--- src/rtl/ram_arbiter_if.sv ---
// Requester-side bundle for the RAM arbiter: fetch, LSU and debug channels.
// Requesters drive the master modport; the arbiter takes the slave modport.
interface ram_arbiter_if #(
   parameter int ADDR_W = 8,
   parameter int DATA_W = 8
);
   logic              fetch_req;
   logic [ADDR_W-1:0] fetch_addr;
   logic              fetch_rvalid;
   logic [DATA_W-1:0] fetch_rdata;

   logic              lsu_req;
   logic              lsu_we;
   logic [ADDR_W-1:0] lsu_addr;
   logic [DATA_W-1:0] lsu_wdata;
   logic              lsu_gnt;
   logic              lsu_rvalid;
   logic [DATA_W-1:0] lsu_rdata;

   logic              dbg_req;
   logic              dbg_we;
   logic [ADDR_W-1:0] dbg_addr;
   logic [DATA_W-1:0] dbg_wdata;
   logic              dbg_lock;
   logic              dbg_gnt;
   logic              dbg_rvalid;
   logic [DATA_W-1:0] dbg_rdata;

   modport master (
      output fetch_req, fetch_addr,
      input  fetch_rvalid, fetch_rdata,
      output lsu_req, lsu_we, lsu_addr, lsu_wdata,
      input  lsu_gnt, lsu_rvalid, lsu_rdata,
      output dbg_req, dbg_we, dbg_addr, dbg_wdata, dbg_lock,
      input  dbg_gnt, dbg_rvalid, dbg_rdata
   );

   modport slave (
      input  fetch_req, fetch_addr,
      output fetch_rvalid, fetch_rdata,
      input  lsu_req, lsu_we, lsu_addr, lsu_wdata,
      output lsu_gnt, lsu_rvalid, lsu_rdata,
      input  dbg_req, dbg_we, dbg_addr, dbg_wdata, dbg_lock,
      output dbg_gnt, dbg_rvalid, dbg_rdata
   );
endinterface

--- src/rtl/ram_arbiter.sv ---
// Port-2 arbiter for the 2R/1W RAM; same-cycle grant, read data valid 1 cycle after accept.
// Losers see gnt=0 and must hold req/inputs; fetch on port 1 is never stalled.
module ram_arbiter #(
   parameter int ADDR_W   = 8,
   parameter int DATA_W   = 8,
   parameter int ARB_MODE = 0
) (
   input  logic              clk,
   input  logic              rst,
   ram_arbiter_if.slave      bus,
   output logic [ADDR_W-1:0] ram_addr_port_1,
   output logic [ADDR_W-1:0] ram_addr_port_2,
   output logic [DATA_W-1:0] ram_data_in,
   output logic              ram_write_en,
   output logic              ram_out_en,
   input  logic [DATA_W-1:0] ram_data_out_port_1,
   input  logic [DATA_W-1:0] ram_data_out_port_2
);
   typedef enum logic {LAST_LSU, LAST_DBG} last_t;

   last_t last_grant;
   logic  lsu_win;
   logic  dbg_win;
   logic  fetch_rvalid_q;
   logic  lsu_rvalid_q;
   logic  dbg_rvalid_q;

   always_comb begin
      lsu_win = 1'b0;
      dbg_win = 1'b0;
      if (!rst) begin
         if (bus.dbg_lock) begin
            dbg_win = bus.dbg_req;
         end else if (bus.lsu_req && !bus.dbg_req) begin
            lsu_win = 1'b1;
         end else if (bus.dbg_req && !bus.lsu_req) begin
            dbg_win = 1'b1;
         end else if (bus.lsu_req && bus.dbg_req) begin
            if (ARB_MODE == 1 || last_grant == LAST_DBG) begin
               lsu_win = 1'b1;
            end else begin
               dbg_win = 1'b1;
            end
         end
      end
   end

   // Port-2 lines idle at zero when nobody owns the port.
   always_comb begin
      ram_addr_port_2 = '0;
      ram_data_in     = '0;
      ram_write_en    = 1'b0;
      ram_out_en      = 1'b0;
      if (lsu_win) begin
         ram_addr_port_2 = bus.lsu_addr;
         ram_write_en    = bus.lsu_we;
         ram_out_en      = !bus.lsu_we;
         if (bus.lsu_we) ram_data_in = bus.lsu_wdata;
      end else if (dbg_win) begin
         ram_addr_port_2 = bus.dbg_addr;
         ram_write_en    = bus.dbg_we;
         ram_out_en      = !bus.dbg_we;
         if (bus.dbg_we) ram_data_in = bus.dbg_wdata;
      end
   end

   // The per-requester rvalid flops double as the port-2 owner tag.
   always_ff @(posedge clk) begin
      if (rst) begin
         last_grant     <= LAST_DBG;
         fetch_rvalid_q <= 1'b0;
         lsu_rvalid_q   <= 1'b0;
         dbg_rvalid_q   <= 1'b0;
      end else begin
         fetch_rvalid_q <= bus.fetch_req;
         lsu_rvalid_q   <= lsu_win && !bus.lsu_we;
         dbg_rvalid_q   <= dbg_win && !bus.dbg_we;
         if (lsu_win) begin
            last_grant <= LAST_LSU;
         end else if (dbg_win) begin
            last_grant <= LAST_DBG;
         end
      end
   end

   assign ram_addr_port_1  = bus.fetch_addr;
   assign bus.lsu_gnt      = lsu_win;
   assign bus.dbg_gnt      = dbg_win;
   assign bus.fetch_rvalid = fetch_rvalid_q;
   assign bus.lsu_rvalid   = lsu_rvalid_q;
   assign bus.dbg_rvalid   = dbg_rvalid_q;

   // Masking hides the RAM's floating port-2 output when no read is pending.
   assign bus.fetch_rdata = fetch_rvalid_q ? ram_data_out_port_1 : '0;
   assign bus.lsu_rdata   = lsu_rvalid_q   ? ram_data_out_port_2 : '0;
   assign bus.dbg_rdata   = dbg_rvalid_q   ? ram_data_out_port_2 : '0;
endmodule

--- src/flat_wrapper.sv ---
// flat-port wrapper written by rule: the top's interface ports become plain ports
module ram_arbiter_flat 
#(
   parameter int ADDR_W   = 8,
   parameter int DATA_W   = 8,
   parameter int ARB_MODE = 0
)
  (clk, rst, ram_addr_port_1, ram_addr_port_2, ram_data_in, ram_write_en, ram_out_en, ram_data_out_port_1, ram_data_out_port_2, bus_fetch_req, bus_fetch_addr, bus_fetch_rvalid, bus_fetch_rdata, bus_lsu_req, bus_lsu_we, bus_lsu_addr, bus_lsu_wdata, bus_lsu_gnt, bus_lsu_rvalid, bus_lsu_rdata, bus_dbg_req, bus_dbg_we, bus_dbg_addr, bus_dbg_wdata, bus_dbg_lock, bus_dbg_gnt, bus_dbg_rvalid, bus_dbg_rdata);
  ram_arbiter_if #(.ADDR_W(ADDR_W), .DATA_W(DATA_W)) bus_i ();
  input  logic clk;
  input  logic rst;
  output logic [ADDR_W-1:0] ram_addr_port_1;
  output logic [ADDR_W-1:0] ram_addr_port_2;
  output logic [DATA_W-1:0] ram_data_in;
  output logic ram_write_en;
  output logic ram_out_en;
  input  logic [DATA_W-1:0] ram_data_out_port_1;
  input  logic [DATA_W-1:0] ram_data_out_port_2;
  input wire logic [$bits(bus_i.fetch_req)-1:0] bus_fetch_req;
  input wire logic [$bits(bus_i.fetch_addr)-1:0] bus_fetch_addr;
  output wire logic [$bits(bus_i.fetch_rvalid)-1:0] bus_fetch_rvalid;
  output wire logic [$bits(bus_i.fetch_rdata)-1:0] bus_fetch_rdata;
  input wire logic [$bits(bus_i.lsu_req)-1:0] bus_lsu_req;
  input wire logic [$bits(bus_i.lsu_we)-1:0] bus_lsu_we;
  input wire logic [$bits(bus_i.lsu_addr)-1:0] bus_lsu_addr;
  input wire logic [$bits(bus_i.lsu_wdata)-1:0] bus_lsu_wdata;
  output wire logic [$bits(bus_i.lsu_gnt)-1:0] bus_lsu_gnt;
  output wire logic [$bits(bus_i.lsu_rvalid)-1:0] bus_lsu_rvalid;
  output wire logic [$bits(bus_i.lsu_rdata)-1:0] bus_lsu_rdata;
  input wire logic [$bits(bus_i.dbg_req)-1:0] bus_dbg_req;
  input wire logic [$bits(bus_i.dbg_we)-1:0] bus_dbg_we;
  input wire logic [$bits(bus_i.dbg_addr)-1:0] bus_dbg_addr;
  input wire logic [$bits(bus_i.dbg_wdata)-1:0] bus_dbg_wdata;
  input wire logic [$bits(bus_i.dbg_lock)-1:0] bus_dbg_lock;
  output wire logic [$bits(bus_i.dbg_gnt)-1:0] bus_dbg_gnt;
  output wire logic [$bits(bus_i.dbg_rvalid)-1:0] bus_dbg_rvalid;
  output wire logic [$bits(bus_i.dbg_rdata)-1:0] bus_dbg_rdata;
  assign bus_i.fetch_req = bus_fetch_req;
  assign bus_i.fetch_addr = bus_fetch_addr;
  assign bus_fetch_rvalid = bus_i.fetch_rvalid;
  assign bus_fetch_rdata = bus_i.fetch_rdata;
  assign bus_i.lsu_req = bus_lsu_req;
  assign bus_i.lsu_we = bus_lsu_we;
  assign bus_i.lsu_addr = bus_lsu_addr;
  assign bus_i.lsu_wdata = bus_lsu_wdata;
  assign bus_lsu_gnt = bus_i.lsu_gnt;
  assign bus_lsu_rvalid = bus_i.lsu_rvalid;
  assign bus_lsu_rdata = bus_i.lsu_rdata;
  assign bus_i.dbg_req = bus_dbg_req;
  assign bus_i.dbg_we = bus_dbg_we;
  assign bus_i.dbg_addr = bus_dbg_addr;
  assign bus_i.dbg_wdata = bus_dbg_wdata;
  assign bus_i.dbg_lock = bus_dbg_lock;
  assign bus_dbg_gnt = bus_i.dbg_gnt;
  assign bus_dbg_rvalid = bus_i.dbg_rvalid;
  assign bus_dbg_rdata = bus_i.dbg_rdata;
  ram_arbiter #(.ADDR_W(ADDR_W), .DATA_W(DATA_W), .ARB_MODE(ARB_MODE)) u_core (.clk(clk), .rst(rst), .bus(bus_i), .ram_addr_port_1(ram_addr_port_1), .ram_addr_port_2(ram_addr_port_2), .ram_data_in(ram_data_in), .ram_write_en(ram_write_en), .ram_out_en(ram_out_en), .ram_data_out_port_1(ram_data_out_port_1), .ram_data_out_port_2(ram_data_out_port_2));
endmodule
--- config.mk ---
export PLATFORM = asap7
export DESIGN_NAME = ram_arbiter_flat
export DESIGN_NICKNAME = d
export VERILOG_FILES = /design/src/rtl/ram_arbiter_if.sv /design/src/rtl/ram_arbiter.sv /design/src/flat_wrapper.sv
export SDC_FILE = /design/constraint.sdc
export NUM_CORES = 1
export LEC_CHECK = 0
export ABC_AREA = 1
export BUFFER_PORTS_ARGS = -buffer_cell BUFx4_ASAP7_75t_R
export CORE_ASPECT_RATIO = 1.25
export CORE_MARGIN = 1
export CORE_UTILIZATION = 33
export CORNER = TC
export CTS_BUF_LIST = BUFx4_ASAP7_75t_R
export DETAILED_ROUTE_END_ITERATION = 10
export MAX_ROUTING_LAYER = M5
export PLACE_DENSITY = 0.8
export SYNTH_ARGS = -nofsm -noshare
export SYNTH_HDL_FRONTEND = slang
export SYNTH_SLANG_ARGS = --single-unit
--- constraint.sdc ---
# times in ps, capacitances in fF
create_clock -name clk -period 170 [get_ports clk]
set_input_delay 17 -clock clk [delete_from_list [all_inputs] [get_ports clk]]
set_output_delay 17 -clock clk [all_outputs]
set_load 1 [all_outputs]
==> results of run 1 <==
-- final timing paths --
| kind | start | endpoint | slack (ps) |
|---|---|---|---|
| min reg2reg | u_core.last_grant$_SDFFE_PP1P_ | u_core.last_grant$_SDFFE_PP1P_ | 87 |
| min | bus_dbg_we | u_core.bus.dbg_rvalid$_SDFF_PP0_ | 8 |
| max | u_core.last_grant$_SDFFE_PP1P_ | ram_addr_port_2[4] | -65 |
| max reg2reg | u_core.last_grant$_SDFFE_PP1P_ | u_core.bus.dbg_rvalid$_SDFF_PP0_ | -14 |
-- flip-flops by register name, indices dropped and copies added (netlist names) --
signal	flops
u_core.bus.dbg_rvalid	1
u_core.bus.fetch_rvalid	1
u_core.bus.lsu_rvalid	1
u_core.last_grant	1
-- cells in the final DEF, fill, tap and decap left out --
cell,n
NAND2x1,10
NAND3x2,6
BUFx2,2
INVx2,6
OAI21x1,20
NAND3x1,12
BUFx4f,16
INVx1,22
BUFx4,68
AND2x4,8
AOI21x1,1
AND2x2,8
NOR2x1,9
BUFx6f,31
INVx3,1
NOR2x2,11
BUFx3,10
DFFHQNx1,4
-- kinds of logic after synthesis --
family / count (synthesis) / share of synthesized area [%]
compound gates: 21 / 18.16
buf+inv: 46 / 21.51
flops: 4 / 8.649
simple gates: 64 / 51.68
-- worst max-delay path: cells and delay by family (launching register included) --
| kind | cells | cell delay, ps |
|---|---|---|
| AO/OA/AOI/OAI | 2 | 34 |
| buffers and inverters | 3 | 81 |
| flip-flops | 1 | 54 |
-- area by class of cell --
cell class                      instances  area [um^2]  area share, %
Timing Repair inverter                  1      0.05832         0.1966
Multi-Input combinational cell         85        11.26          37.94
Clock buffer                            3       0.3062          1.032
Tap cell                               52        1.516          5.111
Timing Repair Buffer                  124        14.04          47.32
Sequential cell                         4        1.166          3.931
Inverter                               28        1.327          4.472
-- layer usage --
metal  GRT usage [%]  up-vias  wire [um]
M4             6.102       62         69
M5             4.639        0         45
M3             14.28      134        204
M6                 -        0          0
M1                 -      612          -
M2             13.16      704        131
M7                 -        -          0
-- stage by stage --
| step | setup TNS (ps) | total power, W |
|---|---|---|
| after floorplan | 0 | 0.00008483 |
| after global placement | -222.9 | 0.0001443 |
| after detailed placement | -244.0 | 0.0001451 |
| after CTS | -1335 | 0.0002024 |
| after global routing | -1653 | 0.0002167 |
| final | -1411 | 0.0002097 |
-- power groups by stage --
stage                     Sequential, W  Combinational [W]   Clock, W
after floorplan               0.0000309          0.0000539          0
after global placement        0.0000306           0.000114          0
after detailed placement      0.0000307           0.000114          0
after CTS                     0.0000305           0.000129  0.0000430
after global routing          0.0000306           0.000142  0.0000441
final                         0.0000305           0.000137  0.0000425
-- repair_timing --
item | CTS | global route
setup endpoints to repair | 47 | 47
gates cloned | 4 | 1
pin swaps | 22 | 18
resized for setup | 81 | 19
hold buffers | 2 | 0
setup buffers | 1 | 3
hold endpoints to repair | 1 | 0
==> metrics.txt, run 1 <==
outcome complete, but fails checks; failing checks setup timing; ys async rst share 0%; Least-Margin Pin Slew 50.36 ps; Setup Skew 0.7624 ps; fin cells 297; Ant. Diodes 0; maximum VDD drop 0.003414 V; WHS Path Cells 2; Startpoint Class register; Crit Path Category reg -> out; GR Util All Layers 10.01%; I/O Pins 119; global-route wire length before repair 702 um; WHS 8.393 ps; Num CTS Buffers 3; Final Setup Violations 47; PortBufs 102; Finished Core Util 74.54%; Critical Path Max Stage Delay 54 ps; Hold Path Class in -> reg; layout cell share with drive strength beyond 1 68.16%; WP data arrival 218 ps; Critical Path Fanout Max 10; clock buffer depth 2; Ys Warns 1; Crit path top cell by count OAI21x1; post-DP HPWL 355.7 um; Layout area overhead 120.0%; Yosys cell types 13; H-tree Lvls 1; pins over their slew limit 0; Worst EP required 153 ps; clk sinks 4; switching power 0.00007004 W; Worst Setup End Kind output pin; clock group share of total power 20.3%; Slew headroom 84.26%; DRT antenna net count 0; DR WL/cell 1.515 um; DR iter-0 viols 12; via count 1,512; Net Sw Frac 33.40%; post-synth top area share 21.41%; sequential share of the synthesized area 8.649%; Synth area leaders NAND3x1 (21%), OAI21x1 (17%), NOR2x1 (12%); Int Pwr 0.0001396 W; cell count after synthesis 135; leading area contributor after synthesis NAND3x1; cell area after placement 25.15 um^2; Reg power frac 14.6%; Rows 26; most common cell in the synthesized netlist INVx1; Mapped Nets 199; Cells after DPL 283; PD cells 7068 nW/um^2; Synth Flop Type DFFHQNx1; Detailed Route WL 450 um; core area 39.80 um^2; CTS tree built; Hold Fails Final Rpt 0; Die Area 70.58 um^2; Remaining DRCs 0; synthesized area per cell 0.09990 um^2; Leak 35.25 nW; flops & latches, synth 4; Layout Nets 311; Placer Congestion 0.5757; later-pin clock latency in the skew report 44 ps; Gate power share 65.2%; clock-pin slew on the worst setup and hold paths 10 ps; RSZ-0062 raised after global routing yes; Final Cycle Share 138.5%; design area 29.67 um^2; Initial Util 33.88%; fill count 197; max frequency 4248 MHz; DP Worst Slack -14.13 ps; Die Ht 9.146 um; Synth top cells by count INVx1 (27), OAI21x1 (20), NOR2x1 (19); gr ovfl total 0; CP cell instances BUFx3 > OAI21x1 > BUFx6f > OAI21x1 > BUFx4; crit path time final 235.4 ps; reg2reg path depth 6; CTS root buf BUFx4; Pre-antenna DRT Iters 2; PnR worst setup slack -65.42 ps; largest net degree at the start of global routing 12; slowest cell on the critical path DFFHQNx1; vias in the first global route 1,609; Mapped Area 13.49 um^2; max cap viols 0; Horiz. Die Dim 7.717 um; Vias/cell 5.091
Note: power is estimated with default switching activity, not from simulation.
==> run 2: changes to the inputs <==
--- a/config.mk
+++ b/config.mk
@@ -12,9 +12,11 @@
 export CORE_UTILIZATION = 33
 export CORNER = TC
 export CTS_BUF_LIST = BUFx4_ASAP7_75t_R
+export CTS_CLUSTER_DIAMETER = 10
 export DETAILED_ROUTE_END_ITERATION = 10
 export MAX_ROUTING_LAYER = M5
 export PLACE_DENSITY = 0.8
+export SETUP_SLACK_MARGIN = 30.0
 export SYNTH_ARGS = -nofsm -noshare
 export SYNTH_HDL_FRONTEND = slang
 export SYNTH_SLANG_ARGS = --single-unit
==> run 2 against run 1 <==
Effect of this change: the flow still finishes with violations (setup timing); clock power shrank 1%; worst hold slack lost 0.87 ps; cell area is 2.8% lower; critical path depth unchanged; sequential share of layout area increased by 0.11 points; global-route usage is 0.26 points lower; register-to-register slack better by 20 ps.
==> metrics.txt, run 2 (synthesis results as in run 1) <==
Die Area 70.58 um^2 (unchanged); Leak 34.36 nW (-2.5%); clock buffer depth 2 (unchanged); Num CTS Buffers 3 (unchanged); post-DP HPWL 360.4 um (+1.3%); Hold Fails Final Rpt 0 (unchanged); failing checks setup timing; DR WL/cell 1.433 um (-5.4%); Reg power frac 15.0% (+0.4 points); clock-pin slew on the worst setup and hold paths 10 ps (about the same); max frequency 4433 MHz (+4.4%); Layout area overhead 113.8%; clk sinks 4 (unchanged); Pre-antenna DRT Iters 2 (unchanged); Rows 26 (unchanged); most frequent cells in the layout BUFx4 (65), BUFx6f (31), INVx1 (23); most common cell after layout, fill and taps aside BUFx4; CTS tree built; switching power 0.00006606 W (-5.7%); Hold Path Class in -> reg; Die Ht 9.146 um (unchanged); CTS root buf BUFx4; max cap viols 0 (unchanged); Vias/cell 5.007 (-1.7%); outcome complete, but fails checks; Gate power share 64.3% (-0.9 points); maximum VDD drop 0.005016 V (+47%); RSZ-0062 raised after global routing yes; Crit Path Category reg -> out; Ant. Diodes 0 (unchanged); Detailed Route WL 420 um (-6.7%); Placer Congestion 0.5458 (-5.2%); clock group share of total power 20.7% (+0.4 points); Horiz. Die Dim 7.717 um (unchanged); M2 WL 124 um (-5.3%); cell area after placement 25.47 um^2 (+1.3%); Least-Margin Pin Slew 43.06 ps (-7.304 ps); Initial Util 33.88% (unchanged); PnR worst setup slack -55.59 ps (+9.835 ps); crit path time final 225.6 ps (-9.835 ps); Slew headroom 86.54% (+2.3 points); PortBufs 102 (unchanged); DR iter-0 viols 5 (-7); M4 Wirelength 60 um (-13%); H-tree Lvls 1 (unchanged); GR Util All Layers 9.747% (-0.26 points); core area 39.80 um^2 (unchanged); Critical Path Fanout Max 10 (unchanged); via count 1,467 (-3.0%); later-pin clock latency in the skew report 44 ps (about the same); Layout Nets 307 (-1.3%); Startpoint Class register; WP data arrival 209 ps (-10 ps); Cells after DPL 283 (unchanged); Worst EP required 153 ps (about the same); vias in the first global route 1,533 (-4.7%); DRT antenna net count 0 (unchanged); design area 28.84 um^2 (-2.8%); PD cells 7054 nW/um^2 (-0.21%); largest net degree at the start of global routing 15 (+3); Final Setup Violations 46 (-2.1%); global-route wire length before repair 690 um (-1.7%); Worst Setup End Kind output pin; Net Sw Frac 32.47% (-0.92 points); Int Pwr 0.0001373 W (-1.7%); DR WL M3 187 um (-8.3%); Remaining DRCs 0 (unchanged); Final Cycle Share 132.7% (-5.8 points); layout cell share with drive strength beyond 1 65.98% (-2.2 points); Setup Skew 0.9262 ps (+0.1638 ps); pins over their slew limit 0 (unchanged); fill count 200 (+1.5%); gr ovfl total 0 (unchanged); fin cells 293 (-1.3%); I/O Pins 119 (unchanged)
## run 2: changes by cell type in the layout (fill, tap and decap cells not counted), sizes merged
| cell | previous run | this run |
|---|---|---|
| BUF | 127 | 123 |
## run 2: path summary, 6_finish.rpt
check / to / slack (ps) / cells past startpoint / from
min reg2reg: u_core.last_grant$_SDFFE_PP1P_ / 86 / 3 / u_core.last_grant$_SDFFE_PP1P_
max: ram_data_in[3] / -56 / 5 / u_core.last_grant$_SDFFE_PP1P_
min: u_core.bus.dbg_rvalid$_SDFF_PP0_ / 8 / 2 / bus_dbg_we
max reg2reg: u_core.bus.dbg_rvalid$_SDFF_PP0_ / 6 / 5 / u_core.last_grant$_SDFFE_PP1P_
## run 2: metrics by stage
step | hold slack [ps] | utilization [%] | power [W] | TNS [ps] | worst slack (ps)
floorplan | 14.12 | - | 0.00008689 | 0 | 12.25
global route | 8.414 | 72.45 | 0.0002107 | -1532 | -63.87
CTS | 7.951 | 70.51 | 0.0001997 | -1241 | -56.86
global placement | 34.02 | 63.99 | 0.0001463 | -137.1 | -8.514
detailed placement | 34.02 | 63.99 | 0.0001472 | -170.5 | -10.39
finish | 7.524 | 72.45 | 0.0002034 | -1252 | -55.59
## run 2: cell type report
cell class / instances / area, um^2 / share of cell area (%)
Sequential cell: 4 / 1.166 / 4.044
Tap cell: 52 / 1.516 / 5.258
Multi-Input combinational cell: 85 / 10.79 / 37.41
Inverter: 28 / 1.298 / 4.500
Clock buffer: 3 / 0.3062 / 1.062
Timing Repair inverter: 1 / 0.05832 / 0.2022
Timing Repair Buffer: 120 / 13.71 / 47.52
## run 2: critical path: stages (launching register included)
cell and delay, ps:
DFFHQNx1 55, AOI21x1 18, BUFx6f 30, NAND3x1 19, OAI21x1 13, BUFx4 27
## run 2: repair_timing
item / CTS / global route
endpoints found under the setup margin: 49 / 49
gates cloned: 3 / 0
resized for setup: 80 / 12
hold endpoints to repair: 1 / 0
pin swaps: 16 / 8
hold buffers: 2 / 0
setup buffers: 0 / 2
## run 2: per-layer routing
layer | up-vias | global-route usage (%) | share of wire (%)
M1 | 608 | - | -
M2 | 664 | 13.06 | 30
M3 | 131 | 14.45 | 45
M4 | 64 | 5.095 | 14
M5 | 0 | 4.353 | 11
M6 | 0 | - | 0
M7 | - | - | 0
## run 2: power groups by stage
stage	combinational (W)	sequential, W	clock (W)
floorplan	0.0000560	0.0000309	0
global placement	0.000116	0.0000306	0
detailed placement	0.000117	0.0000306	0
CTS	0.000127	0.0000305	0.0000423
global route	0.000136	0.0000306	0.0000440
finish	0.000131	0.0000305	0.0000420
